[src/rtl/dlx_mem_arbiter.sv]
// dlx_mem_arbiter: shares one single-port data RAM between the DLX data
// port (req 0) and a secondary master (req 1); round-robin with bus lock.
module dlx_mem_arbiter #(
  parameter int DATA_WIDTH = 32,
  parameter int ADDR_WIDTH = 32,
  parameter int RD_LATENCY = 1,
  parameter int MAX_LOCK   = 16
) (
  input  logic                  clk,
  input  logic                  rst_n,
  input  logic                  req0_i,
  input  logic                  req1_i,
  input  logic                  we0_i,
  input  logic                  we1_i,
  input  logic                  lock0_i,
  input  logic                  lock1_i,
  input  logic [ADDR_WIDTH-1:0] addr0_i,
  input  logic [ADDR_WIDTH-1:0] addr1_i,
  input  logic [DATA_WIDTH-1:0] wdata0_i,
  input  logic [DATA_WIDTH-1:0] wdata1_i,
  output logic                  gnt0_o,
  output logic                  gnt1_o,
  output logic                  rvalid0_o,
  output logic                  rvalid1_o,
  output logic [DATA_WIDTH-1:0] rdata0_o,
  output logic [DATA_WIDTH-1:0] rdata1_o,
  output logic                  mem_rd_ena_o,
  output logic                  mem_wr_ena_o,
  output logic [ADDR_WIDTH-1:0] mem_addr_o,
  output logic [DATA_WIDTH-1:0] mem_wr_data_o,
  input  logic [DATA_WIDTH-1:0] mem_rd_data_i
);

  typedef enum logic [1:0] {
    ST_ARB   = 2'd0,
    ST_LOCK0 = 2'd1,
    ST_LOCK1 = 2'd2
  } state_t;

  localparam logic [7:0] LP_MAX = 8'(MAX_LOCK);

  state_t                r_state;
  state_t                w_state_nxt;
  logic                  r_last;
  logic                  w_last_nxt;
  logic [7:0]            r_cnt;
  logic [7:0]            w_cnt_nxt;
  logic [7:0]            w_cnt_inc;
  logic                  w_gnt0;
  logic                  w_gnt1;
  logic                  w_own;
  logic                  w_own_req;
  logic                  w_own_lock;
  logic                  w_oth_req;
  logic                  w_rd;
  logic                  w_wr;
  logic                  w_rv;
  logic                  w_rv_id;
  logic [RD_LATENCY-1:0] r_tag_v;
  logic [RD_LATENCY-1:0] r_tag_id;

  // View of the locked owner and the waiting requester.
  assign w_own      = (r_state == ST_LOCK1);
  assign w_own_req  = w_own ? req1_i  : req0_i;
  assign w_own_lock = w_own ? lock1_i : lock0_i;
  assign w_oth_req  = w_own ? req0_i  : req1_i;
  assign w_cnt_inc  = r_cnt + 8'd1;

  // Grant decode: r_last names the last winner, the other wins a tie.
  always_comb begin
    w_gnt0 = 1'b0;
    w_gnt1 = 1'b0;
    if (rst_n) begin
      unique case (r_state)
        ST_ARB: begin
          if (req0_i && req1_i) begin
            w_gnt0 = r_last;
            w_gnt1 = ~r_last;
          end else begin
            w_gnt0 = req0_i;
            w_gnt1 = req1_i;
          end
        end
        ST_LOCK0: w_gnt0 = req0_i;
        ST_LOCK1: w_gnt1 = req1_i;
        default: ;
      endcase
    end
  end

  // Next state, round-robin pointer and lock-starvation counter.
  always_comb begin
    w_state_nxt = r_state;
    w_last_nxt  = r_last;
    w_cnt_nxt   = r_cnt;
    unique case (r_state)
      ST_ARB: begin
        if (w_gnt0) begin
          w_last_nxt = 1'b0;
          if (lock0_i) begin
            w_state_nxt = ST_LOCK0;
            w_cnt_nxt   = 8'd1;
          end
        end else if (w_gnt1) begin
          w_last_nxt = 1'b1;
          if (lock1_i) begin
            w_state_nxt = ST_LOCK1;
            w_cnt_nxt   = 8'd1;
          end
        end
      end
      ST_LOCK0, ST_LOCK1: begin
        if (!w_own_req) begin
          w_state_nxt = ST_ARB;
          w_cnt_nxt   = 8'd0;
        end else begin
          w_last_nxt = w_own;
          w_cnt_nxt  = w_oth_req ? w_cnt_inc : 8'd0;
          if (!w_own_lock ||
              (w_oth_req && (w_cnt_inc >= LP_MAX))) begin
            w_state_nxt = ST_ARB;
            w_cnt_nxt   = 8'd0;
          end
        end
      end
      default: begin
        w_state_nxt = ST_ARB;
        w_cnt_nxt   = 8'd0;
      end
    endcase
  end

  // Arbiter state register.
  always_ff @(posedge clk) begin
    if (!rst_n) begin
      r_state <= ST_ARB;
      r_last  <= 1'b1;
      r_cnt   <= 8'd0;
    end else begin
      r_state <= w_state_nxt;
      r_last  <= w_last_nxt;
      r_cnt   <= w_cnt_nxt;
    end
  end

  assign w_rd = (w_gnt0 & ~we0_i) | (w_gnt1 & ~we1_i);
  assign w_wr = (w_gnt0 &  we0_i) | (w_gnt1 &  we1_i);

  // Read-tag pipeline matching RAM latency; tag = (valid, requester).
  always_ff @(posedge clk) begin
    if (!rst_n) begin
      r_tag_v  <= '0;
      r_tag_id <= '0;
    end else begin
      r_tag_v[0]  <= w_rd;
      r_tag_id[0] <= w_gnt1;
      for (int i = 1; i < RD_LATENCY; i++) begin
        r_tag_v[i]  <= r_tag_v[i-1];
        r_tag_id[i] <= r_tag_id[i-1];
      end
    end
  end

  assign w_rv    = r_tag_v[RD_LATENCY-1] & rst_n;
  assign w_rv_id = r_tag_id[RD_LATENCY-1];

  assign gnt0_o        = w_gnt0;
  assign gnt1_o        = w_gnt1;
  assign rvalid0_o     = w_rv & ~w_rv_id;
  assign rvalid1_o     = w_rv &  w_rv_id;
  assign rdata0_o      = rvalid0_o ? mem_rd_data_i : '0;
  assign rdata1_o      = rvalid1_o ? mem_rd_data_i : '0;
  assign mem_rd_ena_o  = w_rd;
  assign mem_wr_ena_o  = w_wr;
  assign mem_addr_o    = w_gnt0 ? addr0_i  :
                         w_gnt1 ? addr1_i  : '0;
  assign mem_wr_data_o = w_gnt0 ? wdata0_i :
                         w_gnt1 ? wdata1_i : '0;

endmodule

[config.mk]
export PLATFORM = asap7
export DESIGN_NAME = dlx_mem_arbiter
export DESIGN_NICKNAME = d
export VERILOG_FILES = /design/src/rtl/dlx_mem_arbiter.sv
export SDC_FILE = /design/constraint.sdc
export NUM_CORES = 1
export LEC_CHECK = 0
export ABC_AREA = 1
export ABC_CLOCK_PERIOD_IN_PS = 390
export BUFFER_PORTS_ARGS = -buffer_cell BUFx2_ASAP7_75t_R
export CAP_MARGIN = 20
export CORE_ASPECT_RATIO = 0.8
export CORE_MARGIN = 1
export CORE_UTILIZATION = 25
export CORNER = WC
export CTS_BUF_LIST = BUFx4_ASAP7_75t_R BUFx8_ASAP7_75t_R BUFx16f_ASAP7_75t_R
export DETAILED_ROUTE_END_ITERATION = 8
export PLACE_DENSITY_LB_ADDON = 0.12
export SYNTH_ARGS = -nofsm -noshare
export SYNTH_HDL_FRONTEND = slang
export SYNTH_SLANG_ARGS = --single-unit
[constraint.sdc]
# times in ps, capacitances in fF
create_clock -name clk -period 390 [get_ports clk]
set_input_delay 19.5 -clock clk [delete_from_list [all_inputs] [get_ports clk]]
set_output_delay 19.5 -clock clk [all_outputs]
set_load 1 [all_outputs]
[asap7_excerpts/config.mk]
# From asap7/config.mk (excerpt)
# A value set with ?= is a default, which the design's own settings replace.
export DONT_USE_CELLS          = *x1p*_ASAP7* *xp*_ASAP7*
export DONT_USE_CELLS          += SDF* ICG*
export IO_PLACER_H             ?= M4
export IO_PLACER_V             ?= M5
export PLACE_DENSITY ?= 0.60
export MIN_ROUTING_LAYER       ?= M2
export MIN_CLK_ROUTING_LAYER   ?= M4
export MAX_ROUTING_LAYER       ?= M7
[asap7_excerpts/tech.lef]
# From asap7/lef/asap7_tech_1x_201209.lef (excerpt)
LAYER M2
  TYPE ROUTING ;
  DIRECTION HORIZONTAL ;
  WIDTH 0.018 ;
  PITCH 0.045 0.036 ;
END M2
LAYER M3
  TYPE ROUTING ;
  DIRECTION VERTICAL ;
  PITCH 0.036 ;
  WIDTH 0.018 ;
END M3
LAYER M4
  TYPE ROUTING ;
  DIRECTION HORIZONTAL ;
  PITCH 0.048 ;
  WIDTH 0.024 ;
END M4
LAYER M5
  TYPE ROUTING ;
  DIRECTION VERTICAL ;
  PITCH 0.048 ;
  WIDTH 0.024 ;
END M5
LAYER M6
  TYPE ROUTING ;
  DIRECTION HORIZONTAL ;
  PITCH 0.064 ;
  WIDTH 0.032 ;
END M6
LAYER M7
  TYPE ROUTING ;
  DIRECTION VERTICAL ;
  PITCH 0.064 ;
  WIDTH 0.032 ;
  TYPE ROUTING ;
  DIRECTION VERTICAL ;
END M7
# From asap7/lef/asap7sc7p5t_28_R_1x_220121a.lef (excerpt)
SITE asap7sc7p5t
  CLASS CORE ;
  SIZE 0.054 BY 0.270 ;
END asap7sc7p5t
[asap7_excerpts/setRC.tcl]
# From asap7/setRC.tcl (excerpt)
# Resistance in kohm and capacitance in fF, per um of wire. Final timing uses extracted values instead.
set_layer_rc -layer M2 -resistance 4.62311E-02 -capacitance 1.84542E-01
set_layer_rc -layer M3 -resistance 3.63251E-02 -capacitance 1.53955E-01
set_layer_rc -layer M4 -resistance 2.03083E-02 -capacitance 1.89434E-01
set_layer_rc -layer M5 -resistance 1.93005E-02 -capacitance 1.71593E-01
set_layer_rc -layer M6 -resistance 1.18619E-02 -capacitance 1.76146E-01
set_layer_rc -layer M7 -resistance 1.25311E-02 -capacitance 1.47030E-01
set_wire_rc -signal -resistance 3.23151E-02 -capacitance 1.73323E-01
set_wire_rc -clock -resistance 5.13971E-02 -capacitance 1.44549E-01
[asap7_excerpts/cells.lib]
/* Excerpt of the cell library that the flow read, with its values unchanged. It holds, for a
   selection of cell families, the type with the most instances after synthesis of the first run. It
   also covers part of the worst setup path after synthesis of the first run. Delay tables are given
   for some arcs of that path. The other tables are samples, cut to their first index points. All
   files have the units and conditions of the first. Everything else is left out. */
/* asap7/lib/NLDM/asap7sc7p5t_AO_RVT_SS_nldm_211120.lib.gz */
library (asap7sc7p5t_AO_RVT_SS_nldm_211120) {
  delay_model : table_lookup;
  capacitive_load_unit (1,ff);
  leakage_power_unit : "1pW";
  time_unit : "1ps";
  voltage_unit : "1V";
  input_threshold_pct_fall : 50;
  input_threshold_pct_rise : 50;
  nom_temperature : 100;
  nom_voltage : 0.63;
  output_threshold_pct_fall : 50;
  output_threshold_pct_rise : 50;
  slew_lower_threshold_pct_fall : 10;
  slew_lower_threshold_pct_rise : 10;
  slew_upper_threshold_pct_fall : 90;
  slew_upper_threshold_pct_rise : 90;
  operating_conditions (PVT_0P63V_100C) {
    process : 1;
    temperature : 100;
    voltage : 0.63;
  }
  power_lut_template (power_template_7x7_x1) {
    variable_1 : input_transition_time;
    variable_2 : total_output_net_capacitance;
  }
  cell (AO32x1_ASAP7_75t_R) {
    area : 0.11664;
    leakage_power () {
      value : 1602.66;
    }
    pin (Y) {
      direction : output;
      function : "(A1 * A2 * A3) + (B1 * B2)";
      max_capacitance : 46.08;
      internal_power () {
        related_pin : "B2";
        when : "(!A1 * !A2 * !A3 * B1)";
        rise_power (power_template_7x7_x1) {
          index_1 ("5, 10, 20");
          index_2 ("0.72, 1.44, 2.88");
          values ( \
            "0.0830788, 0.0856423, 0.0881817", \
            "0.0816627, 0.0843329, 0.0868933", \
            "0.0797376, 0.0821203, 0.0846937" \
          );
        }
      }
    }
    pin (A1) {
      direction : input;
      capacitance : 0.466978;
      rise_capacitance : 0.464106;
      fall_capacitance : 0.466978;
    }
    pin (A2) {
      direction : input;
      capacitance : 0.382854;
      rise_capacitance : 0.382854;
      fall_capacitance : 0.380172;
    }
    pin (A3) {
      direction : input;
      capacitance : 0.431154;
      rise_capacitance : 0.431154;
      fall_capacitance : 0.427334;
    }
    pin (B1) {
      direction : input;
      capacitance : 0.415392;
      rise_capacitance : 0.415392;
      fall_capacitance : 0.415157;
    }
    pin (B2) {
      direction : input;
      capacitance : 0.373094;
      rise_capacitance : 0.373094;
      fall_capacitance : 0.368904;
    }
  }
}
/* asap7/lib/NLDM/asap7sc7p5t_INVBUF_RVT_SS_nldm_220122.lib.gz */
library (asap7sc7p5t_INVBUF_RVT_SS_nldm_211120) {
  cell (BUFx2_ASAP7_75t_R) {
    area : 0.0729;
    leakage_power () {
      value : 1885.9;
    }
    pin (Y) {
      direction : output;
      function : "A";
      max_capacitance : 92.16;
    }
    pin (A) {
      direction : input;
      capacitance : 0.5065;
      rise_capacitance : 0.5065;
      fall_capacitance : 0.506375;
    }
  }
}
/* asap7/lib/NLDM/asap7sc7p5t_SEQ_RVT_SS_nldm_220123.lib */
library (asap7sc7p5t_SEQ_RVT_SS_nldm_220123) {
  lu_table_template (delay_template_7x7) {
    variable_1 : input_net_transition;
    variable_2 : total_output_net_capacitance;
  }
  cell (DFFHQNx1_ASAP7_75t_R) {
    area : 0.2916;
    pin (QN) {
      direction : output;
      function : "IQN";
      max_capacitance : 46.08;
      timing () {
        related_pin : "CLK";
        timing_sense : non_unate;
        timing_type : rising_edge;
        cell_fall (delay_template_7x7) {
          index_1 ("5, 10, 20, 40, 80, 160, 320");
          index_2 ("0.72, 1.44, 2.88, 5.76, 11.52, 23.04, 46.08");
          values ( \
            "68.9433, 77.2515, 90.3294, 109.369, 140.568, 197.644, 309.42", \
            "70.7562, 79.0601, 92.1511, 111.196, 142.39, 199.458, 311.233", \
            "74.375, 82.6789, 95.7604, 114.813, 145.952, 203.077, 314.854", \
            "81.2066, 89.5065, 102.591, 121.647, 152.842, 209.916, 321.694", \
            "91.8459, 100.137, 113.216, 132.27, 163.476, 220.554, 332.333", \
            "106.723, 115.02, 128.135, 147.19, 178.431, 235.508, 347.295", \
            "127.73, 135.986, 149.019, 168.13, 199.333, 256.593, 368.331" \
          );
        }
      }
    }
    pin (CLK) {
      direction : input;
      capacitance : 0.446638;
      rise_capacitance : 0.446567;
      fall_capacitance : 0.446638;
    }
    pin (D) {
      direction : input;
      capacitance : 0.524726;
      rise_capacitance : 0.524726;
      fall_capacitance : 0.518657;
    }
    ff (IQN,IQNN) {
      clocked_on : "CLK";
      next_state : "!D";
    }
  }
}
/* asap7/lib/NLDM/asap7sc7p5t_SIMPLE_RVT_SS_nldm_211120.lib.gz */
library (asap7sc7p5t_SIMPLE_RVT_SS_nldm_211120) {
  lu_table_template (delay_template_7x7_x1) {
    variable_1 : input_net_transition;
    variable_2 : total_output_net_capacitance;
  }
  power_lut_template (power_template_7x7_x1) {
    variable_1 : input_transition_time;
    variable_2 : total_output_net_capacitance;
  }
  cell (AND2x2_ASAP7_75t_R) {
    area : 0.08748;
    leakage_power () {
      value : 2258.46;
    }
    pin (Y) {
      direction : output;
      function : "(A * B)";
      max_capacitance : 92.16;
      internal_power () {
        related_pin : "B";
        rise_power (power_template_7x7_x1) {
          index_1 ("5, 10");
          index_2 ("1.44, 2.88");
          values ( \
            "0.138848, 0.144898", \
            "0.13715, 0.142799" \
          );
        }
      }
    }
    pin (A) {
      direction : input;
      capacitance : 0.447496;
      rise_capacitance : 0.447496;
      fall_capacitance : 0.437154;
    }
    pin (B) {
      direction : input;
      capacitance : 0.490388;
      rise_capacitance : 0.489888;
      fall_capacitance : 0.490388;
    }
  }
  cell (NAND2x1_ASAP7_75t_R) {
    area : 0.08748;
    leakage_power () {
      value : 1019.9;
    }
    pin (Y) {
      direction : output;
      function : "(!A) + (!B)";
      max_capacitance : 46.08;
    }
    pin (A) {
      direction : input;
      capacitance : 0.924899;
      rise_capacitance : 0.924899;
      fall_capacitance : 0.89242;
    }
    pin (B) {
      direction : input;
      capacitance : 0.924444;
      rise_capacitance : 0.924352;
      fall_capacitance : 0.924444;
    }
  }
  cell (NAND2x2_ASAP7_75t_R) {
    area : 0.1458;
    pin (Y) {
      direction : output;
      function : "(!A) + (!B)";
      max_capacitance : 92.16;
      timing () {
        related_pin : "A";
        timing_sense : negative_unate;
        timing_type : combinational;
        cell_rise (delay_template_7x7_x1) {
          index_1 ("5, 10, 20, 40, 80, 160, 320");
          index_2 ("1.44, 2.88, 5.76, 11.52, 23.04, 46.08, 92.16");
          values ( \
            "14.9788, 19.7408, 29.1277, 47.7103, 84.7072, 158.603, 306.278", \
            "16.5753, 21.4107, 30.8339, 49.3791, 86.3602, 160.253, 307.951", \
            "20.1572, 24.9434, 34.3372, 53.0471, 89.985, 163.855, 311.448", \
            "26.9107, 32.4294, 42.0363, 60.6491, 97.5008, 171.612, 319.225", \
            "36.1558, 43.7543, 56.1302, 75.4847, 112.696, 186.399, 333.479", \
            "49.1824, 59.5327, 76.3554, 102.763, 143.117, 216.346, 364.073", \
            "67.3829, 81.1114, 104.489, 140.432, 195.75, 278.498, 424.51" \
          );
        }
      }
    }
    pin (A) {
      direction : input;
      capacitance : 1.79122;
      rise_capacitance : 1.79122;
      fall_capacitance : 1.73033;
    }
    pin (B) {
      direction : input;
      capacitance : 1.91095;
      rise_capacitance : 1.91095;
      fall_capacitance : 1.90864;
    }
  }
  cell (NOR2x2_ASAP7_75t_R) {
    area : 0.1458;
    pin (Y) {
      direction : output;
      function : "(!A * !B)";
      max_capacitance : 92.16;
      timing () {
        related_pin : "B";
        timing_sense : negative_unate;
        timing_type : combinational;
        cell_fall (delay_template_7x7_x1) {
          index_1 ("5, 10, 20, 40, 80, 160, 320");
          index_2 ("1.44, 2.88, 5.76, 11.52, 23.04, 46.08, 92.16");
          values ( \
            "10.3059, 13.9895, 21.1008, 35.1225, 63.0514, 118.84, 230.519", \
            "12.0117, 15.7406, 22.9417, 36.9486, 64.8714, 120.69, 232.24", \
            "15.6109, 19.4243, 26.5561, 40.7421, 68.6444, 124.404, 235.833", \
            "20.764, 25.9905, 34.0992, 48.1849, 76.2921, 132.044, 243.336", \
            "28.0662, 35.3628, 46.5631, 63.4651, 91.5749, 147.092, 258.34", \
            "38.5984, 48.7032, 64.3616, 87.7314, 122.444, 178.716, 288.761", \
            "54.1154, 67.5355, 89.3344, 121.215, 169.709, 239.811, 352.845" \
          );
        }
      }
    }
    pin (A) {
      direction : input;
      capacitance : 1.81013;
      rise_capacitance : 1.75854;
      fall_capacitance : 1.81013;
    }
    pin (B) {
      direction : input;
      capacitance : 1.92722;
      rise_capacitance : 1.92722;
      fall_capacitance : 1.9247;
    }
  }
}
=== Word level (Yosys, flattened, before mapping) ===
Index checks and enable logic that the tools add are counted.

* $add $sub $neg: 1
* Magnitude comparators: 1
* Eq/ne operators: 7
* Multiplexer cells: 34
* Bitwise operators: 13
* Reduce and logical (&&, ||, !) cells: 10

{| class="wikitable"
|+ Operators by type and width
! operator !! count
|-
| $mux 32 || 6
|-
| $mux 8 || 7
|-
| $pmux 8 s2 || 1
|-
| $mux 2 || 6
|-
| $ne 3x3->1 const B || 4
|-
| $mux 1 || 10
|-
| $add 8x1->8 const B || 1
|-
| $ge 8x5->1 const B || 1
|-
| $and 1x1->1 || 7
|-
| $pmux 1 s2 || 3
|-
| $reduce_and 3->1 || 2
|-
| $not 1->1 || 4
|-
| $pmux 2 s2 || 1
|-
| $reduce_and 4->1 || 1
|-
| $eq 2x1->1 const B || 1
|-
| $eq 2x2->1 const B || 1
|-
| $logic_and 1x1->1 || 2
|-
| $logic_not 2->1 || 1
|-
| $ne 2x2->1 const B || 1
|-
| $or 1x1->1 || 2
|-
| $reduce_bool 2->1 || 1
|-
| $reduce_or 2->1 || 1
|-
| $logic_not 1->1 || 1
|-
| $logic_or 1x1->1 || 1
|}

* Register bits after elaboration: 13
* Input port bits: 168
* Output and inout port bits: 134
* Word-level logic and storage cells: 71

=== Logic depth before layout (Yosys ltp) ===
Gate-level depths: netlist of the first run.

* Depth after elaboration: 7
* Depth in mapped cells: 9
* Gate-level depth less buffers: 8

=== Worst setup path before layout of the first run ===
No wires, ideal clock.

* Path kind: reg2reg
* From: register r_state[1]
* To: register r_cnt[0]
* Setup time: 29.2 ps
* Data arrival time: 316.5 ps
* Setup slack: 44.3 ps
* Stages on the path, launching flop included: 8
* Path buffers: 1
* Period minus slack after synthesis: 345.7 ps
* Cell sequence: DFFHQNx1 -> BUFx12f -> NAND2x2 -> NOR2x2 -> NAND3x1 -> OAI22x1 -> AO21x1 -> NOR2x2

* Word-level cells in the longest chain between the ends: 7

{| class="wikitable"
|+ Ends and longest elaborated chain
! element !! RTL line !! source
|-
| start, declared || 42 || <nowiki>state_t r_state;</nowiki>
|-
| start signal, assigned || 140 || <nowiki>r_state <= w_state_nxt;</nowiki>
|-
| $eq 2x2->1 || 63, 74, 96 ||
|-
| $mux 1 (on tied branches) || 65, 66 ||
|-
| $logic_not 1->1 / $logic_and 1x1->1 (equally long branches) || 119, 120 ||
|-
| $logic_or 1x1->1 || 119 || <nowiki>if (!w_own_lock ||</nowiki>
|-
| $mux 8 || 119 ||
|-
| $mux 8 || 113 || <nowiki>if (!w_own_req) begin</nowiki>
|-
| $pmux 8 s2 || 96 || <nowiki>unique case (r_state)</nowiki>
|-
| end signal, assigned || 142 || <nowiki>r_cnt <= w_cnt_nxt;</nowiki>
|-
| end, declared || 46 || <nowiki>logic [7:0] r_cnt;</nowiki>
|}

Parallel ways exist; a longest one is shown, timed or not.
A chain may end at the register's enable or synchronous reset.

=== Worst setup path after layout of the first run ===
* From: register r_last
* To: output port mem_wr_data_o[15]

* Word-level cells in the longest chain between the ends: 6

{| class="wikitable"
|+ Ends and longest elaborated chain
! element !! RTL line !! source
|-
| start, declared || 44 || <nowiki>logic r_last;</nowiki>
|-
| start signal, assigned || 141 || <nowiki>r_last <= w_last_nxt;</nowiki>
|-
| $not 1->1 || 78 || <nowiki>w_gnt1 = ~r_last;</nowiki>
|-
| $mux 1 || 76 || <nowiki>if (req0_i && req1_i) begin</nowiki>
|-
| $pmux 1 s2 || 74 || <nowiki>unique case (r_state)</nowiki>
|-
| $mux 1 || 73 || <nowiki>if (rst_n) begin</nowiki>
|-
| $mux 32 || 178 || <nowiki>w_gnt1 ? wdata1_i : '0;</nowiki>
|-
| $mux 32 (*) || 177 || <nowiki>assign mem_wr_data_o = w_gnt0 ? wdata0_i :</nowiki>
|-
| end, declared || 30 || <nowiki>output logic [DATA_WIDTH-1:0] mem_wr_data_o,</nowiki>
|}

Every way passes the cells marked *; elsewhere a longest branch is shown, timed or not.

=== Cells and area after synthesis of the first run, for the excerpt's cell types ===
{| class="wikitable"
|+ Cells by type
! cell !! count !! area (sq um)
|-
| BUFx2 || 66 || 4.811
|-
| AO32x1 || 65 || 7.582
|-
| AND2x2 || 65 || 5.686
|-
| NAND2x1 || 18 || 1.575
|-
| DFFHQNx1 || 9 || 2.624
|-
| NOR2x2 || 5 || 0.729
|-
| NAND2x2 || 4 || 0.583
|-
| other types (20) || 93 || 10.250
|-
| total || 325 || 33.840
|}

=== Worst setup path after synthesis of the first run, arc by arc ===
No wires, ideal clock.

* Path kind: reg2reg
* Launch clock arrival: 0.0 ps

{| class="wikitable"
|+ Arcs
! cell !! arc !! transitions !! input transition (ps) !! output load (fF) !! cell delay (ps) !! arrival at the output (ps)
|-
| DFFHQNx1 || CLK -> QN || rise -> fall || 0.0 || 2.17 || 82.1 || 82.1
|-
| BUFx12f || A -> Y || fall -> fall || 47.7 || 12.32 || 41.8 || 123.9
|-
| NAND2x2 || A -> Y || fall -> rise || 19.6 || 3.39 || 26.5 || 150.4
|-
| NOR2x2 || B -> Y || rise -> fall || 35.3 || 2.09 || 21.7 || 172.2
|-
| NAND3x1 || A -> Y || fall -> rise || 25.0 || 2.51 || 33.3 || 205.4
|-
| OAI22x1 || A1 -> Y || rise -> fall || 58.0 || 4.10 || 45.2 || 250.6
|-
| AO21x1 || A1 -> Y || fall -> fall || 56.4 || 1.92 || 51.0 || 301.7
|-
| NOR2x2 || B -> Y || fall -> rise || 27.7 || 0.52 || 14.8 || 316.5
|}

* Data arrival time: 316.5 ps
* Data required time: 360.8 ps
* Setup slack: 44.3 ps

==> results of run 1 <==
-- report_power, final --
part / leakage (nW) / internal, mW / switching (mW)
combinational: 880 / 0.128 / 0.120
clock: 6.60 / 0.0143 / 0.00767
sequential: 24.5 / 0.0303 / 0.00530
total: 911 / 0.173 / 0.133
-- critical path: stages (launching register included) --
cell and delay, ps:
DFFHQNx1 106, NAND3x2 49, INVx4 22, NOR2x2 36
BUFx3 42, AO32x1 36, BUFx2 30
-- through the flow --
step | setup slack, ps | cell area (um2) | setup TNS [ps]
2_1_floorplan | 44.3 | 33.8 | 0
3_3_place_gp | 4.38 | 51.5 | 0
3_5_place_dp | -1.96 | 51.5 | -1.96
4_1_cts | -22.0 | 54.8 | -1015
5_1_grt | -38.1 | 55.5 | -2043
6_report | -21.4 | 55.5 | -1056
-- metal layers --
metal	part of all wire (%)	vias up	routed length, um
M1	-	1586	-
M2	33	1974	450
M3	39	428	529
M4	16	153	214
M5	12	0	161
M6	0	0	0
M7	0	-	0
-- kinds of logic after synthesis --
family / count (synthesis) / share of synthesized area, %
flops: 9 / 7.76
buf+inv: 115 / 27.4
xor+xnor: 3 / 1.42
compound gates: 85 / 29.3
simple gates: 113 / 34.1
-- registers in the layout, indices dropped and copies added, names as in the netlist --
name      flops
r_tag_id      1
r_tag_v       1
r_cnt         4
r_last        1
r_state       2
-- final cells by class --
class | count | area share (%)
clock buffer | 4 | 0.735
inverter | 19 | 1.89
multi-input combinational | 202 | 40.2
sequential | 9 | 4.73
tap | 76 | 3.99
timing repair buffer | 339 | 48.5
-- timing repair --
action / CTS / global route
setup buffers: 10 / 2
pin swaps: 13 / 9
resized for setup: 63 / 31
hold endpoints to repair: 1 / 0
hold buffers: 4 / 0
cloned: 6 / 0
endpoints found under the setup margin: 68 / 100
-- path summary, 6_finish.rpt --
check	start	endpoint	slack (ps)	depth (start not counted)
max	r_last	mem_wr_data_o[15]	-21	6
min	we0_i	r_tag_v	22	4
max reg2reg	r_state[1]	r_state[0]	16	9
min reg2reg	r_cnt[1]	r_cnt[1]	118	2
-- cell usage after synthesis, drive strengths merged --
master and instances:
AND2 65, AND3 3, AND4 1, AO21 3
AO32 65, AOI21 9, BUF 96, DFFHQN 9
INV 19, NAND2 22, NAND3 9, NOR2 11
NOR3 1, OAI21 5, OAI22 3, OR2 1
XNOR2 1, XOR2 2
==> run metrics, run 1 <==
largest net degree at the start of global routing=34; Clock transition at path regs=22 ps; M2 Use GR=between 10% and 20%; DR vias=4141; PD cells=5520 nW/um2; Tcrit/Tclk final=105%; Final Core Density=41.8%; Worst Skew=2.07 ps; H-tree Lvls=1; CTS tree=built; Slew headroom=62.9%; fraction of layout cells with a size suffix above 1=76.1%; multi-input logic area=22.3 um2; GRT overflow=0; router iterations before antenna repair=4; worst slew pin tran=approximately 120 ps; CORE AREA=approximately 130 um2; TritonCTS Sinks=9; ant diodes=0; die area=approximately 190 um2; number of fill cells=663; Post-Synthesis Cells=325; Worst VDD drop=0.00149 V; Setup violations, final=65; GR M4 Demand/Resource=under 10%; status=finished with violations; grt M3 use=between 10 and 15%; most frequent cells in the layout=BUFx2 (258), BUFx3 (66), AO32x1 (65), AND2x2 (65), NAND2x1 (17); CP Data Required Time=371 ps; total track usage=8.16%; Initial Util=25.4%; post-synth top area share=about 22%; Synth cell types=27; Mapped Area=33.8 um2; global routing's busiest layer=M2; Layout area overhead=64.1%; I/O pins=just over 300; root buf cell=BUFx4; Skew-Pair Late Insertion Delay=67 ps; Final nets=742; Mean Syn Cell Area=0.104 um2; die width=15.0 um; Placed Cells=624; cells taking the most area after synthesis=AO32x1 (22%), AND2x2 (17%), BUFx2 (14%); pins over their slew limit=0; Seq/Total Area, Yosys=7.76%; Via-to-Cell Ratio=between 6 and 7; TritonCTS Buffers=3; Die Span Y=12.4 um; Final WS setup=-21.4 ps; global-route wire length before repair=1990 um; Detail Placement HPWL=between 1000 and 1500 um; Register Area=2.62 um2; RSZ-0062 raised after global routing=yes; final hold violations=0; syn_nets=approximately 490; failing checks=negative setup slack; total of max-cap violations=0; critical setup path kind=flop to output port; gp weighted congestion=0.568; Synth area leader=AO32x1; total power=approximately 300 uW; Non-Filler Instances=649; Clock Path Buffers=2; DRT antenna net count=0; Hold Slack=~22 ps; crit end category=output port; post-synthesis register bit count=9; vias in the first global route=4018; wire length per cell=~2.1 um; leading cell type in the layout, fill and taps excluded=BUFx2; Hold Path Class=input port to flop; Ys Warns=1; crit path launch type=flop; CP Data Arrival Time=slightly below 400 ps; Fmax achieved=~2400 MHz; Row Count=38; Leakage Power=911 nW; CP max FO=5; Routed WL=1360 um; drt first-iter violations=approximately 110; DRC Markers=0; fin crit period=411 ps; PortBufs=roughly 300
No activity file was read; power rests on OpenSTA's default activity.
==> run 2: changes to the inputs <==
--- a/config.mk
+++ b/config.mk
@@ -6,16 +6,17 @@
 export NUM_CORES = 1
 export LEC_CHECK = 0
 export ABC_AREA = 1
-export ABC_CLOCK_PERIOD_IN_PS = 390
+export ABC_CLOCK_PERIOD_IN_PS = 530
 export BUFFER_PORTS_ARGS = -buffer_cell BUFx2_ASAP7_75t_R
 export CAP_MARGIN = 20
 export CORE_ASPECT_RATIO = 0.8
 export CORE_MARGIN = 1
-export CORE_UTILIZATION = 25
+export CORE_UTILIZATION = 40
 export CORNER = WC
 export CTS_BUF_LIST = BUFx4_ASAP7_75t_R BUFx8_ASAP7_75t_R BUFx16f_ASAP7_75t_R
 export DETAILED_ROUTE_END_ITERATION = 8
 export PLACE_DENSITY_LB_ADDON = 0.12
+export RECOVER_POWER = 100
 export SYNTH_ARGS = -nofsm -noshare
 export SYNTH_HDL_FRONTEND = slang
 export SYNTH_SLANG_ARGS = --single-unit
==> constraint.sdc (replaced) <==
# times in ps, capacitances in fF
create_clock -name clk -period 530 [get_ports clk]
set_input_delay 26.5 -clock clk [delete_from_list [all_inputs] [get_ports clk]]
set_output_delay 26.5 -clock clk [all_outputs]
set_load 1 [all_outputs]
==> run metrics, run 2 (synthesis results as in run 1) <==
Most flops, register=r_cnt; DRT antenna net count=0; flop2flop setup slack=87 ps; fin crit period=between 400 and 500 ps; Setup violations, final=0; largest net degree at the start of global routing=62; post-layout instance area=between 50 and 60 um2; r2r endpoint=r_last; Via-to-Cell Ratio=roughly 6.7; CP Launch Point=r_state[0]; CP max FO=30; DR vias=4075; R2R cell count=8; number of fill cells=507; GRT overflow=0; WL M3=517 um; die width=12.3 um; Initial Util=40.9%; CP Data Required Time=between 500 and 600 ps; Worst Skew=2.88 ps; Hold Slack=11.3 ps; pre-CTS setup slack=90.4 ps; Non-Filler Instances=just over 600; Worst VDD drop=0.00177 V; H-tree Lvls=1; TritonCTS Buffers=3; Final WS setup=32.0 ps; PortBufs=approximately 300; crit end category=output port; Layout area overhead=48.8%; Routed WL=around 1400 um; biggest regs=r_cnt: 4 flops, r_state: 2 flops; Worst Hold End=r_tag_v; Final nets=714; vias in the first global route=3813; WL M2=380 um; Row Count=30; die area=126 um2; total power=191 uW; fraction of layout cells with a size suffix above 1=73.2%; PD cells=3800 nW/um2; pins over their slew limit=0; I/O pins=slightly above 300; DRC Markers=0; worst hold path stage count=3; setup TNS=0 ps; Hold Path Origin=we0_i; root buf cell=BUFx4; Register Area=between 2 and 3 um2; gp weighted congestion=0.598; global-route wire length before repair=1920 um; ant diodes=0; CP Data Arrival Time=472 ps; worst slew pin tran=186 ps; RR Startpoint=r_state[0]; M4 wire length=235 um; Placed Cells=599; RSZ-0062 raised after global routing=no; drt first-iter violations=153; CTS tree=built; Hold Path Class=input port to flop; Slew headroom=around two fifths; max reg flops=4; Detail Placement HPWL=1170 um; crit path launch type=flop; multi-input logic area=21.8 um2; status=complete, no violations; Fmax achieved=between 2000 and 2500 MHz; Skew-Pair Late Insertion Delay=around 68 ps; Clock Path Buffers=2; Post-DP Area=~50 um2; leading cell type in the layout, fill and taps excluded=BUFx2; TritonCTS Sinks=9; CORE AREA=82.7 um2; Tcrit/Tclk final=94.0%; critical setup path kind=flop to output port; Final Core Density=60.9%; Leakage Power=770 nW; wire length per cell=2.25 um; Die Span Y=10.2 um; router iterations before antenna repair=3; total track usage=12.0%; Clock transition at path regs=23 ps; total of max-cap violations=0; final hold violations=0; most frequent cells in the layout=BUFx2 (309), AO32x1 (65), AND2x2 (65)
-- run 2: worst max path at each step --
stage	to	slack (ps)
2_1_floorplan	mem_addr_o[12]	182
3_3_place_gp	mem_addr_o[30]	90
3_5_place_dp	mem_rd_ena_o	90
4_1_cts	mem_addr_o[30]	14
5_1_grt	mem_rd_ena_o	10
6_report	mem_rd_ena_o	32
-- run 2: cell type report --
cell class / instances / share of cell area (%)
timing repair buffer: 312 / 45.3
multi-input combinational: 201 / 43.2
sequential: 9 / 5.21
tap: 60 / 3.47
inverter: 19 / 1.97
clock buffer: 4 / 0.811
-- run 2: power by group --
group	switching, mW	total [mW]	internal [mW]
clock network	0.00585	0.0164	0.0105
registers	0.00408	0.0264	0.0223
logic	0.0789	0.148	0.0687
-- run 2: routing by layer --
metal | track usage (%) | vias to the layer above | share of wire (%)
M1 | - | 1530 | -
M2 | 22.8 | 1901 | 28
M3 | 20.5 | 427 | 38
M4 | 7.15 | 217 | 17
M5 | 9.48 | 0 | 17
M6 | 0 | 0 | 0
M7 | 0 | - | 0
-- run 2: worst max-delay path, cell delays in order (launching register included) --
cell and delay [ps]:
DFFHQNx1 102, BUFx2 59, NAND3x2 40, INVx4 17, NOR2x1 20, BUFx3 61
INVx1 37, OAI22x1 26, BUFx2 40
-- run 2: timing repair --
| item | CTS | global route |
|---|---|---|
| hold buffers | 2 | 0 |
| gates resized for setup | 0 | 2 |
| endpoints found under the setup margin | 0 | 26 |
| setup buffers | 0 | 0 |
| endpoints found under the hold margin | 1 | 0 |
==> run 3: changes to the inputs <==
--- a/config.mk
+++ b/config.mk
@@ -10,7 +10,7 @@
 export BUFFER_PORTS_ARGS = -buffer_cell BUFx2_ASAP7_75t_R
 export CAP_MARGIN = 20
 export CORE_ASPECT_RATIO = 0.8
-export CORE_MARGIN = 1
+export CORE_MARGIN = 1.2
 export CORE_UTILIZATION = 40
 export CORNER = WC
 export CTS_BUF_LIST = BUFx4_ASAP7_75t_R BUFx8_ASAP7_75t_R BUFx16f_ASAP7_75t_R
==> run metrics, run 3 (synthesis results as in run 1) <==
setup TNS=0 ps; router iterations before antenna repair=4; Worst Skew=2.10 ps; critical-path cell list=NAND3x2 > INVx4 > NOR2x2 > BUFx6f > AO32x1 > BUFx2; worst slew pin tran=205 ps; most frequent cells in the layout=BUFx2 (308), AO32x1 (65), AND2x2 (65); Setup violations, final=0; Non-Filler Instances=602; die width=12.7 um; WP buf/inv=3; vias in the first global route=3883; DRC Markers=0; Fmax achieved=2050 MHz; Clock Path Buffers=2; M4 wire length=254 um; GRT overflow=0; total of max-cap violations=0; DRT antenna net count=0; Max stage delay on crit path=around 110 ps; I/O pins=302; crit path launch type=flop; WL M2=391 um; flop2flop setup slack=83 ps; Tcrit/Tclk final=91.9%; crit path max-delay cell type=DFFHQNx1; Via-to-Cell Ratio=between 6 and 7; Hold Path Class=input port to flop; crit end category=output port; TritonCTS Sinks=9; Most flops, register=r_cnt; CTS tree=built; status=complete, no violations; PortBufs=between 300 and 400; Initial Util=42.3%; number of fill cells=about 470; TritonCTS Buffers=3; global routing's busiest layer=M2; Final nets=713; fraction of layout cells with a size suffix above 1=between 70% and 80%; RSZ-0062 raised after global routing=no; ant diodes=0; Skew-Pair Late Insertion Delay=68 ps; gp weighted congestion=0.547; Row Count=29; H-tree Lvls=1; final hold violations=0; Post CTS Setup Buffer Count=0; DR vias=3969; CP Data Arrival Time=461 ps; drt first-iter violations=132; GR M4 Demand/Resource=8.02%; delay-heaviest family, CP=simple AND/OR/NAND/NOR gates; CP Data Required Time=503 ps; critical setup path kind=flop to output port; die area=135 um2; Worst VDD drop=0.00151 V; Detail Placement HPWL=1260 um; Slew headroom=a little over a third; Leakage Power=774 nW; CORE AREA=79.9 um2; biggest regs=r_cnt: 4 flops, r_state: 2 flops; Routed WL=approximately 1400 um; Clock transition at path regs=22 ps; grt M3 use=20.4%; leading cell type in the layout, fill and taps excluded=BUFx2; Die Span Y=10.6 um; WL M3=529 um; global-route wire length before repair=2060 um; root buf cell=BUFx4; fin crit period=487 ps; pins over their slew limit=0; PD cells=approximately 3800 nW/um2; largest net degree at the start of global routing=67; wire length per cell=2.38 um; total track usage=between 10% and 20%; CP max FO=29; Layout area overhead=48.9%; Placed Cells=596; max reg flops=4; M2 Use GR=between 20% and 30%
## run 3: cell types whose count changed in the layout (fill, tap and decap cells not counted), sizes merged
cell and delta:
BUF -1
## run 3: path summary, 6_finish.rpt
check	start	endpoint	cells after the start
max	r_state[0]	mem_wr_data_o[22]	6
min	we0_i	r_tag_v	3
max reg2reg	r_state[1]	r_cnt[0]	8
min reg2reg	r_cnt[1]	r_cnt[1]	2
## run 3: final cells by class
type	instances	area, um2	area share [%]
timing repair buffer	311	22.8	45.3
multi-input combinational	201	21.8	43.3
sequential	9	2.62	5.21
tap	58	1.69	3.36
inverter	19	0.991	1.97
clock buffer	4	0.408	0.810
## run 3: stage by stage
stage               hold WS, ps  setup WS [ps]  util [%]  area (um2)  total power [mW]
global route               7.06           27.1      63.0        50.4             0.201
finish                     4.78           42.9      63.0        50.4             0.193
floorplan                  18.9            182         -        33.8             0.157
CTS                        5.41           45.2      63.2        50.5             0.195
global placement           53.0            106      62.5        50.0             0.177
detailed placement         52.6            101      62.5        50.0             0.179
## run 3: where the power goes
part	switching (mW)	total (mW)	internal, mW
registers	0.00576	0.0281	0.0223
logic	0.0782	0.148	0.0694
clock network	0.00593	0.0165	0.0105
total	0.0899	0.193	0.102
## run 3: timing repair
action / 4_1_cts / 5_1_grt
hold buffers: 2 / 0
gates resized for setup: 0 / 0
endpoints found under the hold margin: 1 / 0
## run 3: tightest hold or removal path, stage by stage
cell and delay [ps]:
BUFx2 26, OAI22x1 14, BUFx2 27
## run 3: metal layers
layer	share of wire (%)	vias to the layer above
M6	0	0
M5	18	4
M7	0	-
M1	-	1527
M3	37	432
M4	18	186
M2	27	1820
